$ cat config.mk
export PLATFORM = ihp-sg13g2
export DESIGN_NAME = move_executor
export DESIGN_NICKNAME = d
export VERILOG_FILES = /design/src/rtl/move_executor.sv
export SDC_FILE = /design/constraint.sdc
export NUM_CORES = 1
export LEC_CHECK = 0
export BUFFER_PORTS_ARGS = -buffer_cell sg13g2_buf_2
export CORE_UTILIZATION = 30
export DETAILED_ROUTE_END_ITERATION = 7
export SYNTH_ARGS = -nofsm -noshare
export SYNTH_HDL_FRONTEND = slang
export SYNTH_SLANG_ARGS = --single-unit
$ cat constraint.sdc
create_clock -name clk -period 2.35 [get_ports clk]
set_input_delay 0.1175 -clock clk [delete_from_list [all_inputs] [get_ports clk]]
set_output_delay 0.1175 -clock clk [all_outputs]
set_load 0.03 [all_outputs]
$ cat src/rtl/move_executor.sv
// move_executor: owns the checkers board; runs select, move, jump,
// capture, promotion and turn counting for the active player.
// Ports: clk, rst (async, active-low), sel_pulse, cursor_loc, legal_move
//   in; serialized_board, select_loc, piece_selected, turn, turn_count,
//   busy out (all registered).
// Optional: define MULTI_JUMP_EN to chain further captures in one turn.
module move_executor #(
  parameter int SETTLE_CYCLES = 2,
  parameter int TURN_CNT_W    = 8
) (
  input  logic                  clk,
  input  logic                  rst,
  input  logic                  sel_pulse,
  input  logic [5:0]            cursor_loc,
  input  logic [27:0]           legal_move,
  output logic [191:0]          serialized_board,
  output logic [5:0]            select_loc,
  output logic                  piece_selected,
  output logic                  turn,
  output logic [TURN_CNT_W-1:0] turn_count,
  output logic                  busy
);

  localparam logic [2:0] EMPTY    = 3'b000;
  localparam logic [2:0] RED_MAN  = 3'b001;
  localparam logic [2:0] RED_KING = 3'b010;
  localparam logic [2:0] BLK_MAN  = 3'b011;
  localparam logic [2:0] BLK_KING = 3'b100;

  localparam int SW =
    (SETTLE_CYCLES > 1) ? $clog2(SETTLE_CYCLES) : 1;
  localparam logic [SW-1:0] SETTLE_LAST =
    SW'(SETTLE_CYCLES - 1);

  typedef enum logic [2:0] {
    S_IDLE,
    S_SETTLE,
    S_SELECTED,
    S_MOVE,
    S_COMMIT
`ifdef MULTI_JUMP_EN
    ,
    S_CHAIN_CHK,
    S_CHAIN_SEL
`endif
  } state_t;

  function automatic logic [191:0] init_board();
    logic [191:0] b;
    b = '0;
    for (int r = 0; r < 8; r++) begin
      for (int c = 0; c < 8; c++) begin
        if ((r + c) % 2 == 1) begin
          if (r <= 2)
            b[3*(r*8+c) +: 3] = BLK_MAN;
          else if (r >= 5)
            b[3*(r*8+c) +: 3] = RED_MAN;
        end
      end
    end
    return b;
  endfunction

  localparam logic [191:0] INIT_BOARD = init_board();

  function automatic logic [2:0] sq(
    input logic [191:0] b,
    input logic [5:0]   i
  );
    return b[3*int'(i) +: 3];
  endfunction

  function automatic logic own(
    input logic [2:0] code,
    input logic       t
  );
    if (t)
      return (code == BLK_MAN) || (code == BLK_KING);
    return (code == RED_MAN) || (code == RED_KING);
  endfunction

  // Rows exactly two apart, i.e. the move is a jump.
  function automatic logic row_gap2(
    input logic [5:0] a,
    input logic [5:0] b
  );
    logic [3:0] ra;
    logic [3:0] rb;
    ra = {1'b0, a[5:3]};
    rb = {1'b0, b[5:3]};
    return (ra - rb == 4'd2) || (rb - ra == 4'd2);
  endfunction

  state_t                state_q, state_d;
  logic [191:0]          board_q, board_d;
  logic [5:0]            sel_q, sel_d;
  logic [5:0]            dst_q, dst_d;
  logic                  psel_q, psel_d;
  logic                  turn_q, turn_d;
  logic [TURN_CNT_W-1:0] cnt_q, cnt_d;
  logic [SW-1:0]         settle_q, settle_d;
  logic                  busy_q, busy_d;

  logic [2:0] cur_code;
  logic [2:0] src_code;
  logic [2:0] mv_code;
  logic [5:0] mid;
  logic       hit;
  logic       jump;
  logic       promo;
`ifdef MULTI_JUMP_EN
  logic       chain_hit;
`endif

  always_ff @(posedge clk or negedge rst) begin
    if (!rst) begin
      state_q  <= S_IDLE;
      board_q  <= INIT_BOARD;
      sel_q    <= '0;
      dst_q    <= '0;
      psel_q   <= 1'b0;
      turn_q   <= 1'b0;
      cnt_q    <= '0;
      settle_q <= '0;
      busy_q   <= 1'b0;
    end else begin
      state_q  <= state_d;
      board_q  <= board_d;
      sel_q    <= sel_d;
      dst_q    <= dst_d;
      psel_q   <= psel_d;
      turn_q   <= turn_d;
      cnt_q    <= cnt_d;
      settle_q <= settle_d;
      busy_q   <= busy_d;
    end
  end

  always_comb begin
    cur_code = sq(board_q, cursor_loc);
    src_code = sq(board_q, sel_q);
    hit      = 1'b0;
`ifdef MULTI_JUMP_EN
    chain_hit = 1'b0;
`endif
    for (int k = 0; k < 4; k++) begin
      if (legal_move[7*k+6] &&
          legal_move[7*k +: 6] == cursor_loc)
        hit = 1'b1;
`ifdef MULTI_JUMP_EN
      if (legal_move[7*k+6] &&
          row_gap2(legal_move[7*k +: 6], sel_q))
        chain_hit = 1'b1;
`endif
    end

    mv_code = src_code;
    if (src_code == RED_MAN && dst_q[5:3] == 3'd0)
      mv_code = RED_KING;
    if (src_code == BLK_MAN && dst_q[5:3] == 3'd7)
      mv_code = BLK_KING;
    promo = (mv_code != src_code);
    jump  = row_gap2(sel_q, dst_q);
    mid   = 6'(({1'b0, sel_q} + {1'b0, dst_q}) >> 1);
  end

  always_comb begin
    state_d  = state_q;
    board_d  = board_q;
    sel_d    = sel_q;
    dst_d    = dst_q;
    psel_d   = psel_q;
    turn_d   = turn_q;
    cnt_d    = cnt_q;
    settle_d = settle_q;

    unique case (state_q)
      S_IDLE: begin
        if (sel_pulse && own(cur_code, turn_q)) begin
          sel_d    = cursor_loc;
          psel_d   = 1'b1;
          settle_d = '0;
          state_d  = S_SETTLE;
        end
      end

      // Give game_logic time to recompute legal_move
      // for the new select_loc.
      S_SETTLE: begin
        if (settle_q == SETTLE_LAST)
          state_d = S_SELECTED;
        else
          settle_d = settle_q + 1'b1;
      end

      S_SELECTED: begin
        if (sel_pulse) begin
          if (cursor_loc == sel_q) begin
            psel_d  = 1'b0;
            state_d = S_IDLE;
          end else if (hit) begin
            dst_d   = cursor_loc;
            state_d = S_MOVE;
          end else if (own(cur_code, turn_q)) begin
            sel_d    = cursor_loc;
            settle_d = '0;
            state_d  = S_SETTLE;
          end
        end
      end

      // Destination written last so it wins over
      // the source/capture clears.
      S_MOVE: begin
        board_d[3*int'(sel_q) +: 3] = EMPTY;
        if (jump)
          board_d[3*int'(mid) +: 3] = EMPTY;
        board_d[3*int'(dst_q) +: 3] = mv_code;
        state_d = S_COMMIT;
`ifdef MULTI_JUMP_EN
        if (jump && !promo) begin
          sel_d    = dst_q;
          settle_d = '0;
          state_d  = S_CHAIN_CHK;
        end
`endif
      end

      S_COMMIT: begin
        turn_d  = ~turn_q;
        if (!(&cnt_q))
          cnt_d = cnt_q + 1'b1;
        psel_d  = 1'b0;
        state_d = S_IDLE;
      end

`ifdef MULTI_JUMP_EN
      S_CHAIN_CHK: begin
        if (settle_q == SETTLE_LAST)
          state_d = chain_hit ? S_CHAIN_SEL : S_COMMIT;
        else
          settle_d = settle_q + 1'b1;
      end

      // Only a further jump is accepted; no deselect
      // or reselect mid-chain.
      S_CHAIN_SEL: begin
        if (sel_pulse && hit &&
            row_gap2(cursor_loc, sel_q)) begin
          dst_d   = cursor_loc;
          state_d = S_MOVE;
        end
      end
`endif

      default: state_d = S_IDLE;
    endcase
  end

  always_comb begin
    busy_d = 1'b0;
    unique case (state_d)
      S_SETTLE,
      S_MOVE,
`ifdef MULTI_JUMP_EN
      S_CHAIN_CHK,
`endif
      S_COMMIT: busy_d = 1'b1;
      default:  busy_d = 1'b0;
    endcase
  end

  assign serialized_board = board_q;
  assign select_loc       = sel_q;
  assign piece_selected   = psel_q;
  assign turn             = turn_q;
  assign turn_count       = cnt_q;
  assign busy             = busy_q;

  // promo is consumed only by the chain logic.
`ifndef MULTI_JUMP_EN
  logic unused_promo;
  assign unused_promo = promo;
`endif

endmodule
$ cat ihp-sg13g2_excerpts/config.mk
# From ihp-sg13g2/config.mk (excerpt)
# A value set with ?= is a default, which the design's own settings replace.
export DONT_USE_CELLS += \
sg13g2_lgcp_1 \
sg13g2_sighold \
sg13g2_slgcp_1 \
sg13g2_dfrbp_2
export IO_PLACER_V ?= Metal2
export IO_PLACER_H ?= Metal3
export MIN_ROUTING_LAYER    ?= Metal2
export MAX_ROUTING_LAYER    ?= Metal5
$ cat ihp-sg13g2_excerpts/tech.lef
# From ihp-sg13g2/lef/sg13g2_tech.lef (excerpt)
LAYER Metal1
  TYPE ROUTING ;
  DIRECTION HORIZONTAL ;
  PITCH 0.42 ;
  WIDTH 0.16 ;
END Metal1
LAYER Metal2
  TYPE ROUTING ;
  DIRECTION VERTICAL ;
  PITCH 0.48 ;
  WIDTH 0.20 ;
END Metal2
LAYER Metal3
  TYPE ROUTING ;
  DIRECTION HORIZONTAL ;
  PITCH 0.42 ;
  WIDTH 0.20 ;
END Metal3
LAYER Metal4
  TYPE ROUTING ;
  DIRECTION VERTICAL ;
  PITCH 0.48 ;
  WIDTH 0.20 ;
END Metal4
LAYER Metal5
  TYPE ROUTING ;
  DIRECTION HORIZONTAL ;
  PITCH 0.42 ;
  WIDTH 0.20 ;
END Metal5
# From ihp-sg13g2/lef/sg13g2_stdcell.lef (excerpt)
SITE CoreSite
  CLASS CORE ;
  SIZE 0.48 BY 3.78 ;
END CoreSite
$ cat ihp-sg13g2_excerpts/setRC.tcl
# From ihp-sg13g2/setRC.tcl (excerpt)
# kohm/um and pF/um, for estimates until the routed wires are extracted.
set_layer_rc -layer Metal2 -resistance 2.53519E-03 -capacitance 1.69121E-04
set_layer_rc -layer Metal3 -resistance 1.54329E-03 -capacitance 1.82832E-04
set_layer_rc -layer Metal4 -resistance 6.31424E-04 -capacitance 1.66454E-04
set_layer_rc -layer Metal5 -resistance 6.84051E-04 -capacitance 8.57431E-05
set_wire_rc -signal -resistance 2.07259E-03 -capacitance 1.73072E-04
set_wire_rc -clock -resistance 2.48603E-03 -capacitance 1.44812E-04
$ cat ihp-sg13g2_excerpts/cells.lib
/* An excerpt, not the whole library; the values are those that the flow read. Cells: for some kinds
   of gate, the type with the most total area after synthesis (run 1). It also covers part of the
   worst setup path after layout (run 1). Some of that path's arcs have their delay table, in full.
   The other tables are samples, cut to their first index points. Everything else is left out. */
/* ihp-sg13g2/lib/sg13g2_stdcell_typ_1p20V_25C.lib */
library (sg13g2_stdcell_typ_1p20V_25C) {
  delay_model : table_lookup;
  capacitive_load_unit (1,pf);
  leakage_power_unit : "1pW";
  time_unit : "1ns";
  voltage_unit : "1V";
  input_threshold_pct_fall : 50;
  input_threshold_pct_rise : 50;
  nom_temperature : 25;
  nom_voltage : 1.2;
  output_threshold_pct_fall : 50;
  output_threshold_pct_rise : 50;
  slew_lower_threshold_pct_fall : 20;
  slew_lower_threshold_pct_rise : 20;
  slew_upper_threshold_pct_fall : 80;
  slew_upper_threshold_pct_rise : 80;
  operating_conditions (sg13g2_stdcell_typ_1p20V_25C) {
    process : 1;
    temperature : 25;
    voltage : 1.2;
  }
  power_lut_template (POWER_7x7ds1) {
    variable_1 : input_transition_time;
    variable_2 : total_output_net_capacitance;
  }
  lu_table_template (TIMING_DELAY_7x7ds1) {
    variable_1 : input_net_transition;
    variable_2 : total_output_net_capacitance;
  }
  power_lut_template (passive_POWER_7x1ds1) {
    variable_1 : input_transition_time;
  }
  cell (sg13g2_a21oi_2) {
    area : 14.5152;
    pin (Y) {
      direction : "output";
      function : "!((A1*A2)+B1)";
      timing () {
        related_pin : "A2";
        timing_sense : negative_unate;
        timing_type : combinational;
        cell_fall (TIMING_DELAY_7x7ds1) {
          index_1 ("0.0186, 0.0966, 0.174, 0.3294, 0.6408, 1.263, 2.5074");
          index_2 ("0.001, 0.0468, 0.078, 0.1296, 0.216, 0.36, 0.6");
          values ( \
            "0.0407251, 0.137925, 0.202065, 0.307787, 0.48467, 0.778815, 1.269", \
            "0.0687005, 0.175312, 0.239961, 0.345859, 0.522582, 0.817359, 1.30722", \
            "0.0866366, 0.20758, 0.274904, 0.381935, 0.558917, 0.853367, 1.34405", \
            "0.11129, 0.26087, 0.336004, 0.449969, 0.630277, 0.925324, 1.41572", \
            "0.144108, 0.344108, 0.436008, 0.566609, 0.763178, 1.06845, 1.56157", \
            "0.187736, 0.467709, 0.587161, 0.751876, 0.984449, 1.32542, 1.84446", \
            "0.247789, 0.635837, 0.80511, 1.02643, 1.32488, 1.7403, 2.3329" \
          );
        }
      }
    }
    pin (A1) {
      direction : "input";
      capacitance : 0.00581304;
    }
    pin (A2) {
      direction : "input";
      capacitance : 0.00608028;
    }
    pin (B1) {
      direction : "input";
      capacitance : 0.00564011;
    }
  }
  cell (sg13g2_buf_1) {
    area : 7.2576;
    pin (X) {
      direction : "output";
      function : "A";
      timing () {
        related_pin : "A";
        timing_sense : positive_unate;
        timing_type : combinational;
        cell_rise (TIMING_DELAY_7x7ds1) {
          index_1 ("0.0186, 0.0966, 0.174, 0.3294, 0.6408, 1.263, 2.5074");
          index_2 ("0.001, 0.0234, 0.039, 0.0648, 0.108, 0.18, 0.3");
          values ( \
            "0.0497009, 0.115315, 0.158891, 0.230819, 0.350969, 0.551218, 0.884669", \
            "0.0829743, 0.149228, 0.192875, 0.26469, 0.385024, 0.585176, 0.91895", \
            "0.103788, 0.170779, 0.214343, 0.286279, 0.406452, 0.606907, 0.940268", \
            "0.132908, 0.202704, 0.246186, 0.317797, 0.437829, 0.63809, 0.971759", \
            "0.172056, 0.249008, 0.292117, 0.363637, 0.483223, 0.683356, 1.01661", \
            "0.224761, 0.315172, 0.358203, 0.429152, 0.5489, 0.747993, 1.08054", \
            "0.295565, 0.406667, 0.45348, 0.525325, 0.64542, 0.845755, 1.1786" \
          );
        }
      }
    }
    pin (A) {
      direction : "input";
      capacitance : 0.00226339;
    }
  }
  cell (sg13g2_dfrbpq_1) {
    area : 48.9888;
    cell_leakage_power : 510.516;
    pin (Q) {
      direction : "output";
      function : "IQ";
    }
    pin (CLK) {
      direction : "input";
      capacitance : 0.00276968;
      internal_power () {
        rise_power (passive_POWER_7x1ds1) {
          index_1 ("0.0186, 0.0966");
          values ( \
            "0.0110468, 0.0106605" \
          );
        }
      }
    }
    pin (D) {
      direction : "input";
      capacitance : 0.00141962;
    }
    pin (RESET_B) {
      direction : "input";
      capacitance : 0.00508666;
    }
    ff (IQ,IQN) {
      clear : "RESET_B'";
      clocked_on : "CLK";
      next_state : "D";
    }
  }
  cell (sg13g2_mux4_1) {
    area : 38.1024;
    cell_leakage_power : 464.975;
    pin (X) {
      direction : "output";
      function : "(A0*(!S0*!S1))+(A1*(S0*!S1))+(A2*(!S0*S1))+(A3*(S0*S1))";
      internal_power () {
        related_pin : "S1";
        rise_power (POWER_7x7ds1) {
          index_1 ("0.0186, 0.0966");
          index_2 ("0.001, 0.0234");
          values ( \
            "0.00743647, 0.00773567", \
            "0.00772987, 0.00809227" \
          );
        }
      }
    }
    pin (A0) {
      direction : "input";
      capacitance : 0.0027824;
    }
    pin (A1) {
      direction : "input";
      capacitance : 0.00275974;
    }
    pin (A2) {
      direction : "input";
      capacitance : 0.00278105;
    }
    pin (A3) {
      direction : "input";
      capacitance : 0.00284281;
    }
    pin (S0) {
      direction : "input";
      capacitance : 0.00824878;
    }
    pin (S1) {
      direction : "input";
      capacitance : 0.00501805;
    }
  }
  cell (sg13g2_nand3_1) {
    area : 9.072;
    pin (Y) {
      direction : "output";
      function : "!(A*B*C)";
      timing () {
        related_pin : "C";
        timing_sense : negative_unate;
        timing_type : combinational;
        cell_fall (TIMING_DELAY_7x7ds1) {
          index_1 ("0.0186, 0.0966, 0.174, 0.3294, 0.6408, 1.263, 2.5074");
          index_2 ("0.001, 0.0234, 0.039, 0.0648, 0.108, 0.18, 0.3");
          values ( \
            "0.0571511, 0.192513, 0.285443, 0.439264, 0.696317, 1.12471, 1.839", \
            "0.0828929, 0.223763, 0.317191, 0.471129, 0.728545, 1.15743, 1.87152", \
            "0.099889, 0.250183, 0.344842, 0.499122, 0.756678, 1.18554, 1.8998", \
            "0.123249, 0.295429, 0.395541, 0.55316, 0.811579, 1.24064, 1.95658", \
            "0.153729, 0.37037, 0.482429, 0.65214, 0.919915, 1.35218, 2.06685", \
            "0.191117, 0.4857, 0.621321, 0.817591, 1.11162, 1.56554, 2.29138", \
            "0.248953, 0.650458, 0.832689, 1.07665, 1.42319, 1.93123, 2.70611" \
          );
        }
      }
    }
    pin (A) {
      direction : "input";
      capacitance : 0.00287977;
    }
    pin (B) {
      direction : "input";
      capacitance : 0.00300949;
    }
    pin (C) {
      direction : "input";
      capacitance : 0.00297917;
    }
  }
  cell (sg13g2_o21ai_1) {
    area : 9.072;
    cell_leakage_power : 126.64;
    pin (Y) {
      direction : "output";
      function : "!((A1+A2)*B1)";
    }
    pin (A1) {
      direction : "input";
      capacitance : 0.00337155;
    }
    pin (A2) {
      direction : "input";
      capacitance : 0.0033406;
    }
    pin (B1) {
      direction : "input";
      capacitance : 0.00320963;
    }
  }
}
The excerpt's cells in the synthesized netlist (run 1)
{"lib_cell": "dfrbpq_1", "n": 219, "total_area_um2": 10728.5}
{"lib_cell": "mux4_1", "n": 96, "total_area_um2": 3657.8}
{"lib_cell": "o21ai_1", "n": 200, "total_area_um2": 1814.4}
{"lib_cell": "buf_1", "n": 108, "total_area_um2": 783.8}
{"lib_cell": "nand3_1", "n": 68, "total_area_um2": 616.9}
{"lib_cell": "a21oi_2", "n": 2, "total_area_um2": 29.0}
{"lib_cell": "types not in the excerpt (29)", "n": 1040, "total_area_um2": 9947.6}
{"lib_cell": "total", "n": 1733, "total_area_um2": 27578.1}

Worst setup path after layout (run 1), arc by arc
With extracted wires. A load is pins plus wire; the timer also models wire resistance, so a delay can differ from the table's value at that load.
{"block": "layout_launch", "path_type": "reg2reg", "launch_clk_at_ns": 0.2579}
{"lib_cell": "dfrbpq_2", "arc": "CLK -> Q", "edges": "rise -> rise", "input_wire_delay_ns": 0.0000, "in_slew_ns": 0.0252, "output_load_pF": 0.0636, "arc_delay_ns": 0.2650}
{"lib_cell": "nand3_1", "arc": "A -> Y", "edges": "rise -> fall", "input_wire_delay_ns": 0.0014, "in_slew_ns": 0.1355, "output_load_pF": 0.0132, "arc_delay_ns": 0.1633}
{"lib_cell": "a221oi_1", "arc": "A2 -> Y", "edges": "fall -> rise", "input_wire_delay_ns": 0.0001, "in_slew_ns": 0.1422, "output_load_pF": 0.0072, "arc_delay_ns": 0.2174}
{"lib_cell": "buf_2", "arc": "A -> X", "edges": "rise -> rise", "input_wire_delay_ns": 0.0001, "in_slew_ns": 0.1580, "output_load_pF": 0.0177, "arc_delay_ns": 0.1390}
{"lib_cell": "a21oi_2", "arc": "A2 -> Y", "edges": "rise -> fall", "input_wire_delay_ns": 0.0003, "in_slew_ns": 0.0506, "output_load_pF": 0.0111, "arc_delay_ns": 0.0745}
{"lib_cell": "buf_1", "arc": "A -> X", "edges": "fall -> fall", "input_wire_delay_ns": 0.0002, "in_slew_ns": 0.0624, "output_load_pF": 0.0192, "arc_delay_ns": 0.1166}
{"lib_cell": "o21ai_1", "arc": "A1 -> Y", "edges": "fall -> rise", "input_wire_delay_ns": 0.0001, "in_slew_ns": 0.0681, "output_load_pF": 0.0097, "arc_delay_ns": 0.1469}
{"lib_cell": "nand3_1", "arc": "C -> Y", "edges": "rise -> fall", "input_wire_delay_ns": 0.0001, "in_slew_ns": 0.1300, "output_load_pF": 0.0042, "arc_delay_ns": 0.1107}
{"lib_cell": "a221oi_1", "arc": "A1 -> Y", "edges": "fall -> rise", "input_wire_delay_ns": 0.0000, "in_slew_ns": 0.0695, "output_load_pF": 0.0129, "arc_delay_ns": 0.2323}
{"lib_cell": "buf_8", "arc": "A -> X", "edges": "rise -> rise", "input_wire_delay_ns": 0.0002, "in_slew_ns": 0.2217, "output_load_pF": 0.0562, "arc_delay_ns": 0.1510}
{"lib_cell": "buf_1", "arc": "A -> X", "edges": "rise -> rise", "input_wire_delay_ns": 0.0032, "in_slew_ns": 0.0479, "output_load_pF": 0.0137, "arc_delay_ns": 0.0996}
{"lib_cell": "nand4_1", "arc": "A -> Y", "edges": "rise -> fall", "input_wire_delay_ns": 0.0001, "in_slew_ns": 0.0643, "output_load_pF": 0.0067, "arc_delay_ns": 0.1194}
{"lib_cell": "a21o_1", "arc": "A1 -> X", "edges": "fall -> fall", "input_wire_delay_ns": 0.0001, "in_slew_ns": 0.1423, "output_load_pF": 0.0213, "arc_delay_ns": 0.1927}
{"lib_cell": "a21o_1", "arc": "A2 -> X", "edges": "fall -> fall", "input_wire_delay_ns": 0.0005, "in_slew_ns": 0.0831, "output_load_pF": 0.0099, "arc_delay_ns": 0.1521}
{"block": "layout_path_end", "arrival_time_ns": 2.4451, "t_required_ns": 2.4883, "slack_ns": 0.0432}

==> qor.yml, run 1 <==
outcome:
  status: "completed"
cells_and_area:
  final_core_util_pct: 36.1
  synthToLayoutAreaGrowth_pct: 18.4
  diodes: 0
  final_layout_size_suffix_gt1_share_pct: 18.5
  nNetsFinal: 2185
  fin_cells: 2147
hold_path:
  hold_depth: 4
  hp-start: "sel_pulse"
  hold_path.class: "primary input to flop"
  min_to: "piece_selected$_DFFE_PN0P_"
synthesis:
  ys_ff_latch: 219
  yosys_warnings: 1
  synth_top_area_share_pct: 38.9
  netlist_instances: 1733
  syn_nets: 1770
  synth_area_leaders: "dfrbpq_1 (39%), mux4_1 (13%), o21ai_1 (6.6%), nand2_1 (5.6%), a22oi_1 (4.6%)"
  yosysMostFrequentCell: "dfrbpq_1"
  synth_commonest_cells: "dfrbpq_1 (219), nand2_1 (214), o21ai_1 (200), a22oi_1 (116), nor2_1 (110)"
  ys_seq_area_share_pct: 38.9
  netlist_area_um2: 27600
  synth_ff_type: "dfrbpq_1"
  postSynthAreaPerCell_um2: 15.9
  ys_types: 35
  yosysTopAreaCell: "dfrbpq_1"
place:
  io_buffers: 245
  place.gp.congestion: 0.665
  dpl.cell_count: 2092
  place_hpwl_um: 84800
global_routing:
  grt_start_max_net_pins: 9
  grt_pass1_vias: 15665
  top_usage_layer: "Metal2"
  grt_use_metal4_pct: 0.887
  grt_pass1_wl_um: 141000
  use_metal2_pct: 24.3
  grt_overflow: 0
  grt_use_total_pct: 11.3
  antenna_found_initial: 0
  use_metal3_pct: 20.1
power:
  p_sw_uw: 6580
  power_density_nw_per_um2: 545
  p_total_uw: 17800
  combPwrFrac_pct: 47.4
  leakagePower_uw: 3.78
  ir_drop_mv: 38.7
  internal_power_uw: 11200
  clock_power_share_pct: 18.4
  power_frac_seq_pct: 34.2
  p_sw_share_pct: 37.0
clocking:
  cts_buffers: 33
  clock_sinks: 219
  clk_latency_ns: 0.27
  cts-root-buf: "buf_16"
  cts_buffer_depth: 3
  cts_tree: "done"
  htreeDepth: 2
  cts_hold_repair.buffers: 0
  cts.reportedPaths.clkPinSlew_ns: 0.03
floorplanning:
  well_tap_count: 0
  rows: 79
  initial_utilization_pct: 30.5
  core_um2: 90400
  die_y_um: 338
  die_x_um: 338
  die_area_um2: 114000
  ios: 246
setup_path:
  critical_path_class: "flop to flop"
  path_max_fanout: 8
  crit_path_start_kind: "flop"
  end_kind: "flop"
  reg2reg_to: "serialized_board[50]$_DFFE_PN0P_"
  worst_ep_arrival_time_ns: 2.45
  r2r_slack_ns: 0.04
  cp-startpoint: "select_loc[0]$_DFFE_PN0P_"
  reg2reg_depth: 13
  timing.rr.start: "select_loc[0]$_DFFE_PN0P_"
  crit_required_ns: 2.49
sta:
  max-slew-margin-rel_pct: 76.7
  tns_ns: 0
  finalHoldViolations: 0
  worst_pin_slew_ns: 0.584
  finalSetupViolations: 0
  max_freq_mhz: 433
  fin_crit_sh_pct: 98.2
  post-route-min-period_ns: 2.31
  maxSlewViolCount: 0
  drv_fanout: 0
  skew_ns: 0.00977
run:
  drv_cap: 0
routing:
  drtPass1Iterations: 5
  vias_per_cell: 7.61
  ant_nets: 0
  via_count: 16337
  wirelength_um: 103000
  detail_route.iter0.violations: 1655
  drc: 0
  wl_per_cell_um: 47.8
sequential cells by signal (all words and copies together), names as in the netlist:
register          flops
busy                  1
select_loc            6
dst_q                 6
turn                  1
settle_q              1
serialized_board    192
turn_count            8
piece_selected        1
state_q               3
kinds of logic after synthesis:
| kind of cell | after synthesis | share of synthesized area (%) |
|---|---|---|
| XOR/XNOR | 45 | 2.37 |
| AO/OA/AOI/OAI | 422 | 15.5 |
| multiplexers | 120 | 14.8 |
| flip-flops | 219 | 38.9 |
| AND/OR/NAND/NOR | 640 | 19.9 |
| buffers and inverters | 287 | 8.49 |
per-stage QoR:
stage               hold slack, ns  cell area (µm²)  setup slack [ns]
detailed placement           0.287            30800            -0.168
finish                       0.144            32700            0.0432
global route                 0.112            32700           -0.0145
floorplan                    0.215            27600             0.244
global placement             0.278            30800            -0.149
CTS                         0.0872            32400            0.0154
cell type report:
| class | count | area (µm²) |
|---|---|---|
| Inverter | 88 | 486 |
| Timing Repair Buffer | 579 | 5330 |
| Clock buffer | 34 | 1540 |
| Fill cell | 5867 | 57800 |
| Multi-Input combinational cell | 1227 | 14600 |
| Sequential cell | 219 | 10700 |
cell usage in the layout, fill, tap and decap left out, drive strengths merged:
| master | count |
|---|---|
| a21o | 31 |
| a21oi | 53 |
| a221oi | 22 |
| a22oi | 116 |
| and2 | 52 |
| and3 | 9 |
| and4 | 4 |
| buf | 613 |
| dfrbpq | 219 |
| inv | 88 |
| mux2 | 24 |
| mux4 | 96 |
| nand2 | 215 |
| nand2b | 27 |
| nand3 | 68 |
| nand3b | 15 |
| nand4 | 20 |
| nor2 | 112 |
| nor2b | 26 |
| nor3 | 42 |
| nor4 | 17 |
| o21ai | 200 |
| or2 | 21 |
| or3 | 7 |
| or4 | 5 |
| xnor2 | 27 |
| xor2 | 18 |
how the worst max path moves through the flow:
stage | to | depth (start not counted)
floorplan | serialized_board[33]$_DFFE_PN0P_ | 15
global placement | dst_q[3]$_DFFE_PN0P_ | 11
detailed placement | dst_q[3]$_DFFE_PN0P_ | 11
CTS | serialized_board[69]$_DFFE_PN1P_ | 9
global route | serialized_board[71]$_DFFE_PN0P_ | 14
finish | serialized_board[50]$_DFFE_PN0P_ | 13
per-layer routing:
layer / vias up / wire length, µm
Metal4: 102 / 8540
Metal3: 1196 / 50100
Metal2: 7774 / 42600
Metal1: 7265 / -
Metal5: - / 1410
power by group through the flow:
stage,clock network [µW],logic [µW],registers [µW]
after floorplan,0,5170,6090
after global placement,0,7860,6120
after CTS,3260,8030,6090
final,3270,8440,6100
after detailed placement,0,7980,6120
after global routing,3390,8820,6130
timing repair:
action	CTS	global route
resized for setup	2	22
pin swaps	3	13
endpoints found under the hold margin	0	0
setup buffers	1	20
setup endpoints to repair	30	170
worst max-delay path: stages (launching register included):
cell and delay, ns:
dfrbpq_2 0.27, nand3_1 0.16, a221oi_1 0.22, buf_2 0.14
a21oi_2 0.07, buf_1 0.12, o21ai_1 0.15, nand3_1 0.11
a221oi_1 0.23, buf_8 0.15, buf_1 0.10, nand4_1 0.12
a21o_1 0.19, a21o_1 0.15
Note: power is estimated with default switching activity, not from simulation.
==> inputs of run 2 (changes only) <==
ABC_AREA = 1   (was unset)
==> run 2 against run 1 <==
Net effect:
- the flow now finishes with violations (setup timing)
- register-to-register slack lost 0.08 ns
- synthesized area increased by 9.0%
- combinational power shrank 6.3%
- die area up 8.1%
- sequential share of layout area fell by 2.6 points
- setup slack got worse by 0.082 ns
- fmax fell by 3.4%
- highest routed layer unchanged
==> qor.yml, run 2 <==
outcome:
  status: "finished with violations"
  violations: "setup timing"
routing:
  wl_per_cell_um: 42.3
  detail_route.iter0.violations: 2501
  wirelength_um: 122000
  ant_nets: 0
  drtPass1Iterations: 5
  drc: 0
  via_count: 20087
  vias_per_cell: 6.97
cells_and_area:
  final_common_cell: "nand2_1"
  synthToLayoutAreaGrowth_pct: 18.0
  diodes: 0
  final_layout_size_suffix_gt1_share_pct: 19.6
  largest_reg_flops: 192
  mostFrequentLayoutCells: "nand2_1 (579), buf_2 (315), nand3_1 (313)"
  nNetsFinal: 2918
clocking:
  cts_buffers: 33
  cts_hold_repair.buffers: 0
  cts.reportedPaths.clkPinSlew_ns: 0.03
  cts_buffer_depth: 3
  cts_tree: "done"
  cts-root-buf: "buf_16"
  clk_latency_ns: 0.27
  htreeDepth: 2
  clock_sinks: 219
hold_path:
  hold_path.class: "primary input to flop"
  hp-start: "sel_pulse"
  min_to: "piece_selected$_DFFE_PN0P_"
  hold_depth: 3
synthesis:
  postSynthAreaPerCell_um2: 12.8
  ys_ff_latch: 219
  synth-compound-area-share_pct: 13.8
  synthMuxAreaShare_pct: 0
  ys_types: 37
  ys_seq_area_share_pct: 35.7
  synth_area_leaders: "dfrbpq_1 (36%), nand2_1 (14%), nand3_1 (9.4%), a21oi_1 (4.3%), a22oi_1 (4.2%)"
  synth_comb_area_leader: "simple AND/OR/NAND/NOR gates"
  synthXorXnorAreaFrac_pct: 1.35
  synth_top_area_share_pct: 35.7
  netlist_instances: 2351
  yosysTopAreaCell: "dfrbpq_1"
  syn_nets: 2388
  synth_commonest_cells: "nand2_1 (587), nand3_1 (313), dfrbpq_1 (219), inv_1 (174), a21oi_1 (143)"
  yosys_warnings: 1
  netlist_area_um2: 30100
  synth_ff_type: "dfrbpq_1"
  yosysMostFrequentCell: "nand2_1"
  synth-simple-area-share_pct: 36.4
setup_path:
  end_kind: "flop"
  path_buf_inv: 7
  crit_required_ns: 2.47
  path_cells: "buf_8 > nand2_2 > inv_8 > buf_16 > buf_1 > buf_1 > nand2_1 > nand4_1 > nand3_1 > nand2_1 > a21oi_2 > nand2_2 > nor2_2 > nand2_2 > nand2_2 > nand2_2 > buf_1 > nor2_2 > nand3_1 > buf_2 > o21ai_1"
  crit_family: "simple AND/OR/NAND/NOR gates"
  slowest_stage: "dfrbpq_2"
  reg2reg_depth: 21
  cp_slowest_stage_delay_ns: 0.19
  timing.rr.start: "select_loc[0]$_DFFE_PN0P_"
  critical_path_class: "flop to flop"
  critPathMostFrequentCell: "nand2_2"
  crit_path_start_kind: "flop"
  r2r_slack_ns: -0.04
  reg2reg_to: "serialized_board[173]$_DFFE_PN0P_"
  worst_ep_arrival_time_ns: 2.51
  path_max_fanout: 8
floorplanning:
  ios: 246
  die_y_um: 352
  die_area_um2: 124000
  initial_utilization_pct: 30.3
  core_um2: 99200
  well_tap_count: 0
  rows: 83
  die_x_um: 352
place:
  place_hpwl_um: 101000
  io_buffers: 245
  place_ws_ns: -0.0236
  place.gp.congestion: 0.639
sta:
  finalSetupViolations: 3
  drv_fanout: 0
  grt_setup_unrepaired: "yes"
  max-slew-margin-rel_pct: 81.7
  post-route-min-period_ns: 2.39
  max_freq_mhz: 419
  maxSlewViolCount: 0
  worst_pin_slew_ns: 0.459
  fin_crit_sh_pct: 102
  hold_ws_ns: 0.0836
  postLayoutSetupSlackWorst_ns: -0.0392
  skew_ns: 0.00916
  finalHoldViolations: 0
run:
  drv_cap: 0
global_routing:
  antenna_found_initial: 0
  grt_overflow: 0
  grt_start_max_net_pins: 9
  grt_pass1_vias: 18903
  grt_use_total_pct: 12.3
  grt_pass1_wl_um: 164000
power:
  leakagePower_uw: 4.13
  ir_drop_mv: 19.6
  power_density_nw_per_um2: 492
  p_total_uw: 17500
run 2: changes by cell type after synthesis, sizes merged, moves of 17 or more:
cell   before  now
o21ai     200  138
inv        88  197
nand3      68  313
nor3       42   69
nand2     215  624
or2        21    1
mux2       24    0
nor2      112  165
and2       52   15
buf       199  182
a21oi      53  149
a21o       31   11
mux4       96    0
run 2: timing repair:
item | 4_1_cts | 5_1_grt
resized for setup | 0 | 61
setup buffers | 0 | 29
endpoints found under the setup margin | 0 | 157
run 2: how the worst max path moves through the flow:
stage               depth (start not counted)                      start                                 to  slack (ns)
global placement                           19              cursor_loc[0]               settle_q$_DFFE_PN0P_      -0.007
CTS                                        19  select_loc[2]$_DFFE_PN0P_  serialized_board[122]$_DFFE_PN0P_        0.01
global route                               19  select_loc[1]$_DFFE_PN0P_  serialized_board[173]$_DFFE_PN0P_       -0.08
finish                                     21  select_loc[0]$_DFFE_PN0P_  serialized_board[173]$_DFFE_PN0P_       -0.04
floorplan                                  20  select_loc[1]$_DFFE_PN0P_   serialized_board[71]$_DFFE_PN0P_        0.43
detailed placement                         19              cursor_loc[0]               settle_q$_DFFE_PN0P_       -0.02
run 2: tightest hold or removal path, cell delays in order:
cell	delay, ns
buf_2	0.07
nand4_1	0.07
nand2_1	0.05
run 2: cells by family (layout without fill, tap and decap cells):
kind of cell | after synthesis | after routing
AOI/OAI and AO/OA | 421 | 421
xor gates and xnor gates | 28 | 28
buffers and inverters | 379 | 908
DFF | 219 | 219
and+or+nand+nor | 1304 | 1304
run 2: per-stage QoR:
stage               instances  util (%)   TNS, ns  area, µm²
finish                   2880      35.8   -0.0732      35500
global route             2880      35.8     -1.02      35500
CTS                      2856      35.2         0      34900
detailed placement       2822      33.6   -0.0522      33400
global placement         2822      33.6  -0.00666      33400
floorplan                2351         -         0      30100
run 2: area by class of cell:
cell class | instances | area [µm²]
repair buffers | 677 | 6490
fillers | 6654 | 63800
inverters | 197 | 1170
clock buffers | 34 | 1540
flip-flops and latches | 219 | 10700
multi-input cells | 1753 | 15600
run 2: where the power goes:
| part | total, µW | internal (µW) | switching [µW] |
|---|---|---|---|
| registers | 6270 | 5810 | 461 |
| logic | 7910 | 2470 | 5440 |
| clock network | 3290 | 2100 | 1190 |
| total | 17500 | 10400 | 7090 |
run 2: per-layer routing:
metal / global-route usage [%] / vias to the layer above / wire length, µm
Metal5: 0.803 / - / 3510
Metal2: 24.6 / 9278 / 46400
Metal1: - / 9060 / -
Metal3: 22.7 / 1512 / 60400
Metal4: 1.16 / 237 / 11400
==> inputs of run 3 (changes only) <==
CORE_MARGIN = 35   (was unset)
==> run 3 against run 2 <==
Net effect:
- the flow now finishes without violations
- power down 0.37%
- count of clock-buffer cells in the layout unchanged
- hold slack worse by 0.013 ns
- sequential share of layout area rose by 0.16 points
- flip-flop and latch count unchanged
- sequential power barely moved
- cell area shrank 0.56%
- clock power hardly changed
- register-to-register slack gained 0.06 ns
- highest routed layer unchanged
==> qor.yml, run 3 (synthesis gave the netlist of run 2 again) <==
outcome:
  status: "completed"
setup_path:
  path_max_fanout: 8
  path_buf_inv: 6
  slowest_stage: "dfrbpq_2"
  reg2reg_depth: 20
  cp_slowest_stage_delay_ns: 0.23
  worst_ep_arrival_time_ns: 2.48
  r2r_slack_ns: 0.02
  reg2reg_to: "serialized_board[94]$_DFFE_PN0P_"
  end_kind: "flop"
  path_cells: "nor2_2 > buf_8 > buf_8 > a22oi_1 > nand3_1 > nand3_1 > a21oi_1 > nand2b_1 > nor2_2 > nor2_2 > buf_2 > nand2_2 > nand2_2 > nand4_1 > buf_4 > buf_8 > nor2_2 > buf_8 > nand3_1 > nand2_1"
  crit_required_ns: 2.50
  timing.rr.start: "select_loc[1]$_DFFE_PN0P_"
  critical_path_class: "flop to flop"
  crit_path_start_kind: "flop"
  crit_family: "simple AND/OR/NAND/NOR gates"
floorplanning:
  ios: 246
  well_tap_count: 0
  die_y_um: 387
  die_x_um: 387
  initial_utilization_pct: 30.3
  die_area_um2: 149000
  core_um2: 99200
  rows: 83
hold_path:
  hp-start: "sel_pulse"
  min_to: "piece_selected$_DFFE_PN0P_"
  hold_path.class: "primary input to flop"
  hold_depth: 3
clocking:
  cts_tree: "done"
  htreeDepth: 2
  cts-root-buf: "buf_16"
  cts.reportedPaths.clkPinSlew_ns: 0.03
  clk_latency_ns: 0.28
  cts_buffer_depth: 3
  cts_buffers: 33
  clock_sinks: 219
  cts_hold_repair.buffers: 0
power:
  ir_drop_mv: 65.2
  power_density_nw_per_um2: 493
  leakagePower_uw: 4.14
cells_and_area:
  multi_input_area_um2: 15600
  largest_reg_flops: 192
  final_layout_size_suffix_gt1_share_pct: 18.8
  final_area_um2: 35300
  mostFrequentLayoutCells: "nand2_1 (578), buf_1 (321), buf_2 (317)"
  synthToLayoutAreaGrowth_pct: 17.4
  fillers: 6628
  regArea_um2: 10700
  diodes: 0
  final_common_cell: "nand2_1"
  nNetsFinal: 2933
  fin_cells: 2895
routing:
  drtPass1Iterations: 6
  ant_nets: 0
  wirelength_um: 127000
  vias_per_cell: 6.99
  drc: 0
  via_count: 20249
  wl_per_cell_um: 43.8
  detail_route.iter0.violations: 2128
sta:
  fin_crit_sh_pct: 99.1
  finalHoldViolations: 0
  skew_ns: 0.0225
  post-route-min-period_ns: 2.33
  maxSlewViolCount: 0
  drv_fanout: 0
  hold_ws_ns: 0.0705
  grt_setup_unrepaired: "yes"
  finalSetupViolations: 0
  worst_pin_slew_ns: 0.378
  max_freq_mhz: 429
  max-slew-margin-rel_pct: 84.9
place:
  place.gp.congestion: 0.615
  place_hpwl_um: 107000
  placed_area_um2: 33300
  io_buffers: 245
  dpl.cell_count: 2827
global_routing:
  grt_start_max_net_pins: 9
  grt_pass1_wl_um: 170000
  grt_pass1_vias: 18888
  antenna_found_initial: 0
  grt_use_total_pct: 10.6
  grt_overflow: 0
run:
  drv_cap: 0
## run 3: per-stage QoR
step,power [µW],setup slack (ns),TNS (ns),utilization [%]
6_report,17400,0.0213,0,35.6
5_1_grt,18000,-0.106,-2.22,35.6
4_1_cts,16800,0.00450,0,35.1
3_3_place_gp,13500,0.0000278,0,33.5
3_5_place_dp,13500,-0.0268,-0.0492,33.5
2_1_floorplan,11200,0.430,0,-
## run 3: where the power goes
part,internal (µW),switching [µW]
Combinational,2440,5400
Sequential,5810,463
Clock,2100,1180
## run 3: how the worst max path moves through the flow
stage | startpoint | to | slack, ns | depth (start not counted)
after global routing | select_loc[1]$_DFFE_PN0P_ | serialized_board[94]$_DFFE_PN0P_ | -0.11 | 23
final | select_loc[1]$_DFFE_PN0P_ | serialized_board[94]$_DFFE_PN0P_ | 0.02 | 20
after floorplan | select_loc[1]$_DFFE_PN0P_ | serialized_board[71]$_DFFE_PN0P_ | 0.43 | 20
after CTS | select_loc[0]$_DFFE_PN0P_ | serialized_board[166]$_DFFE_PN0P_ | 0.004 | 20
after global placement | select_loc[1]$_DFFE_PN0P_ | serialized_board[166]$_DFFE_PN0P_ | 0.00003 | 20
after detailed placement | select_loc[1]$_DFFE_PN0P_ | serialized_board[166]$_DFFE_PN0P_ | -0.03 | 20
## run 3: final cells by class
class                      count  area share, %
timing repair buffer         692           17.8
sequential                   219           30.4
multi-input combinational   1753           44.1
clock buffer                  34           4.37
inverter                     197           3.33
## run 3: per-layer routing
metal,wire length [µm],track usage (%),share of wire (%)
Metal4,12200,0.672,9.6
Metal5,2950,0.478,2.3
Metal3,62500,19.3,49
Metal2,49200,22.2,39
## run 3: timing repair
item                                    4_1_cts  5_1_grt
gates resized for setup                       2       39
pin swaps                                     1       26
setup buffers                                 1       38
endpoints found under the setup margin       13      149
## run 3: worst register-to-register path: stages, from the launching register on
cell	delay [ns]
dfrbpq_2	0.23
nor2_2	0.19
buf_8	0.13
buf_8	0.08
a22oi_1	0.07
nand3_1	0.05
nand3_1	0.15
a21oi_1	0.13
nand2b_1	0.10
nor2_2	0.04
nor2_2	0.07
buf_2	0.09
nand2_2	0.04
nand2_2	0.06
nand4_1	0.23
buf_4	0.15
buf_8	0.08
nor2_2	0.06
buf_8	0.10
nand3_1	0.09
nand2_1	0.06
